$ cat src/rtl/ram_fifo_ctrl.sv
// FIFO controller for an external single-clock RAM with registered read data.
// Holds read/write pointers, status flags and sticky error flags; data lives in the RAM.
module ram_fifo_ctrl #(
    parameter int DATA_WIDTH  = 32,
    parameter int ADDR_WIDTH  = 4,
    parameter int AFULL_LEVEL = 2**ADDR_WIDTH - 2
) (
    input  logic                  clk,
    input  logic                  rst_n,
    input  logic                  push,
    input  logic [DATA_WIDTH-1:0] push_data,
    input  logic                  pop,
    input  logic                  flush,
    output logic [DATA_WIDTH-1:0] pop_data,
    output logic                  pop_valid,
    output logic                  full,
    output logic                  empty,
    output logic                  almost_full,
    output logic [ADDR_WIDTH:0]   count,
    output logic                  overflow,
    output logic                  underflow,
    output logic [DATA_WIDTH-1:0] ram_data,
    output logic                  ram_we,
    output logic [ADDR_WIDTH-1:0] ram_write_addr,
    output logic [ADDR_WIDTH-1:0] ram_read_addr,
    input  logic [DATA_WIDTH-1:0] ram_q
);

    localparam logic [ADDR_WIDTH:0] PTR_ONE   = 1;
    localparam logic [ADDR_WIDTH:0] AFULL_CNT = AFULL_LEVEL[ADDR_WIDTH:0];

    logic [ADDR_WIDTH:0] wr_ptr;
    logic [ADDR_WIDTH:0] rd_ptr;
    logic                push_acc;
    logic                pop_acc;

    always_comb begin
        empty       = (wr_ptr == rd_ptr);
        full        = (wr_ptr[ADDR_WIDTH-1:0] == rd_ptr[ADDR_WIDTH-1:0]) &&
                      (wr_ptr[ADDR_WIDTH] != rd_ptr[ADDR_WIDTH]);
        count       = wr_ptr - rd_ptr;
        almost_full = (count >= AFULL_CNT);
        pop_acc     = pop & ~empty & ~flush;
        // A pop in the same cycle frees the slot the push lands in (RAM reads before write).
        push_acc    = push & ~flush & (~full | pop_acc);
    end

    always_comb begin
        ram_we         = push_acc;
        ram_data       = push_data;
        ram_write_addr = wr_ptr[ADDR_WIDTH-1:0];
        ram_read_addr  = rd_ptr[ADDR_WIDTH-1:0];
        pop_data       = ram_q;
    end

    always_ff @(posedge clk or negedge rst_n) begin
        if (!rst_n) begin
            wr_ptr    <= '0;
            rd_ptr    <= '0;
            pop_valid <= 1'b0;
            overflow  <= 1'b0;
            underflow <= 1'b0;
        end else if (flush) begin
            wr_ptr    <= '0;
            rd_ptr    <= '0;
            pop_valid <= 1'b0;
            overflow  <= 1'b0;
            underflow <= 1'b0;
        end else begin
            if (push_acc)
                wr_ptr <= wr_ptr + PTR_ONE;
            if (pop_acc)
                rd_ptr <= rd_ptr + PTR_ONE;
            pop_valid <= pop_acc;
            if (push && !push_acc)
                overflow <= 1'b1;
            if (pop && empty)
                underflow <= 1'b1;
        end
    end

endmodule

$ cat config.mk
export PLATFORM = asap7
export DESIGN_NAME = ram_fifo_ctrl
export DESIGN_NICKNAME = d
export VERILOG_FILES = /design/src/rtl/ram_fifo_ctrl.sv
export SDC_FILE = /design/constraint.sdc
export NUM_CORES = 1
export LEC_CHECK = 0
export BUFFER_PORTS_ARGS = -buffer_cell BUFx4_ASAP7_75t_R
export CORE_ASPECT_RATIO = 1.75
export CORE_MARGIN = 0.5
export CORE_UTILIZATION = 30
export CORNER = WC
export CTS_BUF_LIST = BUFx8_ASAP7_75t_R
export DETAILED_ROUTE_END_ITERATION = 10
export HOLD_SLACK_MARGIN = 8.0
export PLACE_DENSITY = 0.75
export RECOVER_POWER = 50
export SYNTH_ARGS = -nofsm -noshare
export SYNTH_HDL_FRONTEND = slang
export SYNTH_SLANG_ARGS = --single-unit
$ cat constraint.sdc
# times in ps, capacitances in fF
create_clock -name clk -period 585 [get_ports clk]
set_input_delay 117 -clock clk [delete_from_list [all_inputs] [get_ports clk]]
set_output_delay 117 -clock clk [all_outputs]
set_load 2 [all_outputs]
==> flow_metrics.env, run 1 <==
export IMPL_grt_pass1_wl_um=465
export IMPL_gr_total_overflow=0
export IMPL_via_per_inst=5.310
export IMPL_gp_congestion=0.4811
export IMPL_fp_dieW_um=6.976
export IMPL_syn2layout_area_growth_pct=2.643
export IMPL_start_util_pct=31.05
export IMPL_ys_ff_latch=13
export IMPL_setup_ws_ps=13.32
export IMPL_drt_iter0_drc=47
export IMPL_slowest_delay_ps=98
export IMPL_io_pins=153
export IMPL_yosysWarnings=1
export IMPL_hold_slack_ps=62.10
export IMPL_drt_pass1_iter_count=3
export IMPL_wl_um=296
export IMPL_drive_above_1_share_pct=54.74
export IMPL_grt_max_degree=14
export IMPL_tns_ps=0
export IMPL_numCtsBuffers=3
export IMPL_htreeDepth=1
export IMPL_arrival_ps=455
export IMPL_async_reset_ff_share_pct=100.0
export IMPL_cts_tree="built"
export IMPL_regArea_um2=4.928
export IMPL_clock_latency_ps=62
export IMPL_path_buf_inv=2
export IMPL_ctsRootBufferMaster="BUFx8"
export IMPL_maxCapViolations=0
export IMPL_ir_worst_vdd_mv=2.033
export IMPL_fin_skew_ps=2.209
export IMPL_hold_viol=0
export IMPL_final_core_util_pct=31.87
export IMPL_path_class="flip-flop to output pin"
export IMPL_fp_row_count=38
export IMPL_path_max_fanout=7
export IMPL_worstSetupEndpointType="output pin"
export IMPL_crit_family="buffers and inverters"
export IMPL_slew_headroom_pct=62.12
export IMPL_p_leak_nw=248.0
export IMPL_setup_viol_count_final=0
export IMPL_rsz0062_at_grt="no"
export IMPL_nNetsFinal=208
export IMPL_finalCritPeriodShare_pct=97.72
export IMPL_multi_input_area_um2=7.159
export IMPL_min_path_type="primary input to asynchronous set/reset pin"
export IMPL_clockBufferDepth=2
export IMPL_vias=1131
export IMPL_synth_area_um2=18.75
export IMPL_use_m4_pct=2.244
export IMPL_final_fill_count=318
export IMPL_grt_use_total_pct=4.625
export IMPL_cts_sinks=13
export IMPL_dp_worst_setup_slack_ps=55.04
export IMPL_diodes=0
export IMPL_path_clk_slew_ps=19
export IMPL_grt_m2_usage_pct=8.446
export IMPL_p_per_area_nw_per_um2=3909
export IMPL_drv_slew=0
export IMPL_dieArea_um2=79.93
export IMPL_synth_cell_types=27
export IMPL_use_m3_pct=9.188
export IMPL_start_kind="flip-flop"
export IMPL_grt_pass1_vias=1009
export IMPL_placement_io_buffers=24
export IMPL_busiest_layer="M3"
export IMPL_status="complete, no violations"
export IMPL_synth_ff_type="DFFASRHQNx1"
export IMPL_wl_per_cell_um=1.390
export IMPL_die_h_um=11.46
export IMPL_core_um2=60.39
export IMPL_crit_path_top_delay_cell="DFFASRHQNx1"
export IMPL_synth_cells=167
export IMPL_avgSynthCellArea_um2=0.1123
export IMPL_hpwl_um=232.1
export IMPL_total_power_mw=0.07523
export IMPL_crit_chain="BUFx2 -> XOR2x2 -> OR5x2 -> OA211x2 -> BUFx4"
export IMPL_seq_area_frac_synth_pct=26.28
export IMPL_fmax_mhz=1749
export IMPL_antenna_left=0
export IMPL_drc=0
export IMPL_worst_slew_pin_slew_ps=121.2
export IMPL_critPathRequiredTime_ps=468
export IMPL_post_route_min_period_ps=571.7
export IMPL_cts_hold_buf=0
cell type report:
class                      count  share of cell area [%]
multi-input combinational     58                   37.20
timing repair buffer          32                   15.68
clock inverter                 1                  0.3030
inverter                      17                   4.015
tie                           13                   2.955
clock buffer                   3                   2.727
tap                           76                   11.52
sequential                    13                   25.61
metrics by stage:
step	cells	instance area (um2)
after detailed placement	205	18.31
after CTS	212	19.13
after floorplan	179	19.27
after global placement	205	18.31
after global routing	213	19.25
final	213	19.25
report_power, final:
group / switching (mW) / internal (mW)
clock: 0.00769 / 0.0139
combinational: 0.0166 / 0.0209
sequential: 0.00100 / 0.0149
registers in the layout, summed over array words and instances (netlist names):
register	flops
overflow	1
pop_valid	1
rd_ptr	5
underflow	1
wr_ptr	5
layout by cell type (no fill, tap or decap), types with 4 or more instances in the layout:
cell type / instances
BUFx4: 22
TIEHIx1: 13
BUFx2: 9
AND3x1: 4
OA211x2: 5
INVx1: 15
AND2x2: 7
OA21x2: 4
XOR2x2: 6
DFFASRHQNx1: 13
XNOR2x2: 9
worst reg2reg max path, stage delays in order (launching register included):
cell and delay, ps:
DFFASRHQNx1 98, BUFx2 54, XOR2x2 49, OR5x2 88, OA211x2 59, BUFx2 42
NAND3x1 25, AND3x2 43
cell usage after synthesis, types with 2 or more instances:
| cell | count | area share [%] |
|---|---|---|
| OR5x2 | 2 | 1.4 |
| XOR2x2 | 6 | 5.1 |
| OA21x2 | 4 | 2.2 |
| AO21x1 | 3 | 1.4 |
| MAJx2 | 2 | 1.4 |
| NOR3x1 | 2 | 1.7 |
| AND3x1 | 4 | 1.9 |
| NAND2x1 | 2 | 0.93 |
| OA211x2 | 5 | 3.1 |
| DFFASRHQNx1 | 13 | 26 |
| AND2x2 | 8 | 3.7 |
| INVx1 | 16 | 3.7 |
| XNOR2x2 | 9 | 7.7 |
| NOR2x1 | 2 | 0.93 |
| BUFx6f | 3 | 2.3 |
| BUFx2 | 74 | 29 |
| NAND3x1 | 2 | 1.7 |
cells by family (layout without fill, tap and decap cells):
group / after synthesis / count (layout) / synth area share (%)
DFF: 13 / 13 / 26.28
adders and majority gates: 3 / 3 / 2.488
xor gates and xnor gates: 15 / 15 / 12.83
other: 1 / 13 / 0.2333
buffers and inverters: 95 / 53 / 35.61
AOI/OAI and AO/OA: 14 / 14 / 8.087
and+or+nand+nor: 26 / 26 / 14.46
worst paths after layout:
path                       startpoint        end  slack (ps)  depth (start not counted)
max                         wr_ptr[0]     ram_we          13                          5
min                             rst_n  rd_ptr[3]          62                          1
max reg2reg                 wr_ptr[0]  wr_ptr[3]         100                          7
min reg2reg                  overflow   overflow         108                          2
max in group asynchronous       rst_n  pop_valid         499                          1
min in group clk                flush  rd_ptr[3]          84                          2
metal layers:
metal	part of all wire (%)	routed length (um)
M2	32	94
M3	51	151
M4	11	32
M5	6.1	18
M6	0	0
M7	0	0
timing repair:
action,4_1_cts,5_1_grt
gates resized for setup,1,2
setup buffers,3,1
pin swaps,2,3
setup endpoints to repair,2,1
(Power assumes the default switching activity.)
==> run 2: changes to the inputs <==
Settings changed: BUFFER_PORTS_ARGS -buffer_cell BUFx4_ASAP7_75t_R to not set, DONT_BUFFER_PORTS set to 1, PLACE_DENSITY 0.75 to 0.53, SETUP_SLACK_MARGIN set to 5.0.
==> flow_metrics.env, run 2 (synthesis gave the netlist of run 1 again) <==
export IMPL_r2r_slack_ps=105
export IMPL_grt_pass1_wl_um=452
export IMPL_regArea_um2=4.928
export IMPL_via_per_inst=5.305
export IMPL_reg_top3="rd_ptr: 5 flops, wr_ptr: 5 flops"
export IMPL_status="complete, no violations"
export IMPL_clock_latency_ps=61
export IMPL_start_kind="flip-flop"
export IMPL_wl_per_cell_um=1.567
export IMPL_fp_dieW_um=6.976
export IMPL_cts_sinks=13
export IMPL_grt_max_degree=14
export IMPL_die_h_um=11.46
export IMPL_crit_path_top_delay_cell="DFFASRHQNx1"
export IMPL_final_fill_count=303
export IMPL_ctsRootBufferMaster="BUFx8"
export IMPL_htreeDepth=1
export IMPL_fp_row_count=38
export IMPL_critPathLaunch="rd_ptr[0]"
export IMPL_drt_iter0_drc=49
export IMPL_dp_worst_setup_slack_ps=62.44
export IMPL_drive_above_1_share_pct=45.05
export IMPL_dieArea_um2=79.93
export IMPL_wl_um=293
export IMPL_worstSetupEndpointType="output pin"
export IMPL_final_core_util_pct=27.52
export IMPL_diodes=0
export IMPL_syn2layout_area_growth_pct=-11.35
export IMPL_grt_use_total_pct=4.615
export IMPL_core_um2=60.39
export IMPL_start_util_pct=31.05
export IMPL_crit_chain="INVx1 -> AND2x2 -> FAx1 -> MAJx2 -> MAJx2 -> XNOR2x2 -> AO21x1"
export IMPL_dp_cells=181
export IMPL_crit_family="adder cells"
export IMPL_cts_hold_buf=0
export IMPL_post_route_cell_area_um2=16.62
export IMPL_final_cell_mix="14 x INVx1, 13 x DFFASRHQNx1, 13 x TIEHIx1"
export IMPL_wl_m4_um=38
export IMPL_antenna_left=0
export IMPL_setup_viol_count_final=0
export IMPL_arrival_ps=441
export IMPL_slew_headroom_pct=61.30
export IMPL_placement_io_buffers=0
export IMPL_setup_ws_ps=26.85
export IMPL_drc=0
export IMPL_worst_slew_pin_slew_ps=123.8
export IMPL_nNetsFinal=182
export IMPL_fmax_mhz=1792
export IMPL_wl_m2_um=82
export IMPL_path_max_fanout=2
export IMPL_p_leak_nw=173.8
export IMPL_layout_cells_non_filler=187
export IMPL_clockBufferDepth=2
export IMPL_post_route_min_period_ps=558.2
export IMPL_p_per_area_nw_per_um2=3864
export IMPL_path_clk_slew_ps=18
export IMPL_io_pins=153
export IMPL_cts_tree="built"
export IMPL_hpwl_um=235.5
export IMPL_drv_slew=0
export IMPL_worst_r2r_cell_count=6
export IMPL_gp_congestion=0.4869
export IMPL_finalCritPeriodShare_pct=95.41
export IMPL_path_class="flip-flop to output pin"
export IMPL_min_path_type="primary input to asynchronous set/reset pin"
export IMPL_fin_skew_ps=1.999
export IMPL_vias=992
export IMPL_tns_ps=0
export IMPL_drt_pass1_iter_count=2
export IMPL_maxCapViolations=0
export IMPL_path_buf_inv=1
export IMPL_grt_pass1_vias=896
export IMPL_final_common_cell="INVx1"
export IMPL_slowest_delay_ps=87
export IMPL_critPathRequiredTime_ps=468
export IMPL_ir_worst_vdd_mv=2.132
export IMPL_path_common_cell="MAJx2"
export IMPL_reg2reg_from="rd_ptr[1]"
export IMPL_multi_input_area_um2=7.100
export IMPL_gr_total_overflow=0
export IMPL_reg2reg_to="wr_ptr[3]"
export IMPL_m3_length_um=149
export IMPL_hold_viol=0
export IMPL_placed_cell_area_um2=15.86
export IMPL_numCtsBuffers=3
export IMPL_rsz0062_at_grt="no"
run 2: stage by stage:
| step | hold WS [ps] | total power, mW |
|---|---|---|
| floorplan | 88.75 | 0.05058 |
| global route | 20.95 | 0.06649 |
| detailed placement | 88.99 | 0.04244 |
| CTS | 22.26 | 0.06433 |
| finish | 22.79 | 0.06422 |
| global placement | 89.07 | 0.04222 |
run 2: cell type report:
| cell class | instances | share of cell area, % |
|---|---|---|
| Multi-Input combinational cell | 58 | 42.72 |
| Sequential cell | 13 | 29.65 |
| Tap cell | 76 | 13.33 |
| Inverter | 17 | 4.737 |
| Tie cell | 13 | 3.421 |
| Clock buffer | 3 | 3.158 |
| Timing Repair Buffer | 6 | 2.632 |
| Clock inverter | 1 | 0.3509 |
run 2: what timing repair did:
action | CTS | global route
setup buffers | 1 | 1
gates cloned | 0 | 0
setup endpoints to repair | 1 | 1
resized for setup | 0 | 2
run 2: report_power, final:
part	leakage [nW]	internal, mW	switching (mW)
clock network	10.6	0.0139	0.00758
registers	24.6	0.0149	0.00105
logic	139	0.0122	0.0143
run 2: layer usage:
metal	part of all wire, %	GRT usage, %	up-vias
M6	0.68	0.7647	0
M7	0	0	-
M3	51	9.531	89
M4	13	2.557	90
M1	-	-	321
M5	6.8	2.708	18
M2	28	7.377	474
run 2: worst max-delay path by stage:
| stage | end | depth (start not counted) |
|---|---|---|
| floorplan | almost_full | 7 |
| global placement | almost_full | 7 |
| detailed placement | almost_full | 7 |
| CTS | almost_full | 6 |
| global route | almost_full | 7 |
| finish | almost_full | 7 |
==> run 3: changes to the inputs <==
Settings changed: CORE_MARGIN 0.5 to 1.
==> flow_metrics.env, run 3 (synthesis gave the netlist of run 1 again) <==
export IMPL_setup_viol_count_final=0
export IMPL_gp_congestion=0.5368
export IMPL_crit_path_top_delay_cell="DFFASRHQNx1"
export IMPL_grt_max_degree=14
export IMPL_p_per_area_nw_per_um2=3819
export IMPL_wl_m2_um=78
export IMPL_intPower_mw=0.04161
export IMPL_path_max_fanout=2
export IMPL_antenna_left=0
export IMPL_start_kind="flip-flop"
export IMPL_syn2layout_area_growth_pct=-10.34
export IMPL_core_um2=60.94
export IMPL_layout_cells_non_filler=190
export IMPL_dp_cells=182
export IMPL_drt_pass1_iter_count=2
export IMPL_fp_dieW_um=7.976
export IMPL_hpwl_um=251.8
export IMPL_worst_slew_pin_slew_ps=118.4
export IMPL_slowest_delay_ps=99
export IMPL_wl_per_cell_um=1.595
export IMPL_drv_slew=0
export IMPL_setup_ws_ps=22.12
export IMPL_via_per_inst=5.379
export IMPL_placement_io_buffers=0
export IMPL_m3_length_um=150
export IMPL_nNetsFinal=185
export IMPL_p_leak_nw=176.0
export IMPL_power_share_combinational_pct=42.9
export IMPL_htreeDepth=1
export IMPL_dp_worst_setup_slack_ps=74.12
export IMPL_fin_skew_ps=1.763
export IMPL_total_power_mw=0.06420
export IMPL_wl_um=303
export IMPL_status="complete, no violations"
export IMPL_clockBufferDepth=2
export IMPL_ctsRootBufferMaster="BUFx8"
export IMPL_wl_m4_um=44
export IMPL_power_switching_mw=0.02242
export IMPL_grt_use_total_pct=3.873
export IMPL_drive_above_1_share_pct=43.86
export IMPL_clock_latency_ps=61
export IMPL_final_common_cell="INVx1"
export IMPL_dieArea_um2=99.37
export IMPL_io_pins=153
export IMPL_clkPwrFrac_pct=32.4
export IMPL_arrival_ps=446
export IMPL_start_util_pct=30.77
export IMPL_finalCritPeriodShare_pct=96.22
export IMPL_grt_pass1_wl_um=458
export IMPL_rsz0062_at_grt="no"
export IMPL_diodes=0
export IMPL_post_route_min_period_ps=562.9
export IMPL_min_path_type="primary input to asynchronous set/reset pin"
export IMPL_die_h_um=12.46
export IMPL_drc=0
export IMPL_grt_pass1_vias=940
export IMPL_hold_slack_ps=22.54
export IMPL_fmax_mhz=1777
export IMPL_ir_worst_vdd_mv=0.8132
export IMPL_hold_viol=0
export IMPL_cts_sinks=13
export IMPL_swShare_pct=34.92
export IMPL_slew_headroom_pct=63.00
export IMPL_gr_total_overflow=0
export IMPL_cts_tree="built"
export IMPL_worstSetupEndpointType="output pin"
export IMPL_crit_chain="AND2x2 -> FAx1 -> MAJx2 -> MAJx2 -> XNOR2x2 -> AO21x1"
export IMPL_final_cell_mix="17 x INVx1, 13 x DFFASRHQNx1, 13 x TIEHIx1"
export IMPL_tns_ps=0
export IMPL_critPathRequiredTime_ps=468
export IMPL_reg_top3="rd_ptr: 5 flops, wr_ptr: 5 flops"
export IMPL_drt_iter0_drc=14
export IMPL_vias=1022
export IMPL_cts_resized=0
export IMPL_numCtsBuffers=3
export IMPL_path_class="flip-flop to output pin"
export IMPL_p_seq_share_pct=24.7
export IMPL_maxCapViolations=0
export IMPL_fp_row_count=38
export IMPL_path_clk_slew_ps=18
export IMPL_path_common_cell="MAJx2"
==> run 3: cell count changes in the layout (fill, tap and decap cells not counted), sizes merged <==
cell / delta
BUF: +3
==> run 3: what timing repair did <==
action                     in CTS  in global routing
hold buffers                    0                  0
setup endpoints to repair       0                  1
setup buffers                   0                  4
==> run 3: area by class of cell <==
class	count	area, um2
multi-input combinational	58	7.100
tie	13	0.5686
clock buffer	3	0.5249
sequential	13	4.928
inverter	17	0.7582
tap	76	2.216
fill	295	44.13
clock inverter	1	0.04374
timing repair buffer	9	0.6707
==> run 3: per-stage QoR <==
stage / util, % / instance area, um2
6_report: 27.58 / 16.81
5_1_grt: 27.58 / 16.81
4_1_cts: 27.08 / 16.50
3_5_place_dp: 26.15 / 15.94
3_3_place_gp: 26.15 / 15.94
2_1_floorplan: - / 19.27
==> run 3: worst max-delay path, delay by kind of cell (launching register included) <==
| family | cells | cell delay [ps] |
|---|---|---|
| adder cells (fa/ha/maj) | 3 | 134 |
| flip-flops | 1 | 99 |
| XOR/XNOR | 1 | 60 |
| AND/OR/NAND/NOR | 1 | 46 |
| AO/OA/AOI/OAI | 1 | 45 |
==> run 3: routing by layer <==
metal,GRT usage [%],vias up,share of wire (%)
M7,0,-,0
M6,0.2755,0,0.33
M2,5.644,490,26
M5,2.682,14,9.6
M3,8.743,63,50
M4,1.619,128,15
M1,-,327,-
==> run 3: worst paths after layout <==
kind / from / endpoint / slack [ps] / depth (start not counted)
max in group asynchronous: rst_n / wr_ptr[3] / 546 / 0
worst min register to register: overflow / overflow / 124 / 2
min in group clk: flush / rd_ptr[3] / 44 / 1
worst max register to register: wr_ptr[0] / wr_ptr[3] / 103 / 6
worst min-delay path: rst_n / wr_ptr[3] / 23 / 0
worst max-delay path: wr_ptr[0] / almost_full / 22 / 6
==> run 3: power groups by stage <==
stage | clock (mW) | sequential [mW] | combinational, mW
after floorplan | 0 | 0.0167 | 0.0339
after global placement | 0 | 0.0162 | 0.0265
after detailed placement | 0 | 0.0163 | 0.0267
after CTS | 0.0212 | 0.0160 | 0.0267
after global routing | 0.0218 | 0.0159 | 0.0290
final | 0.0208 | 0.0159 | 0.0275
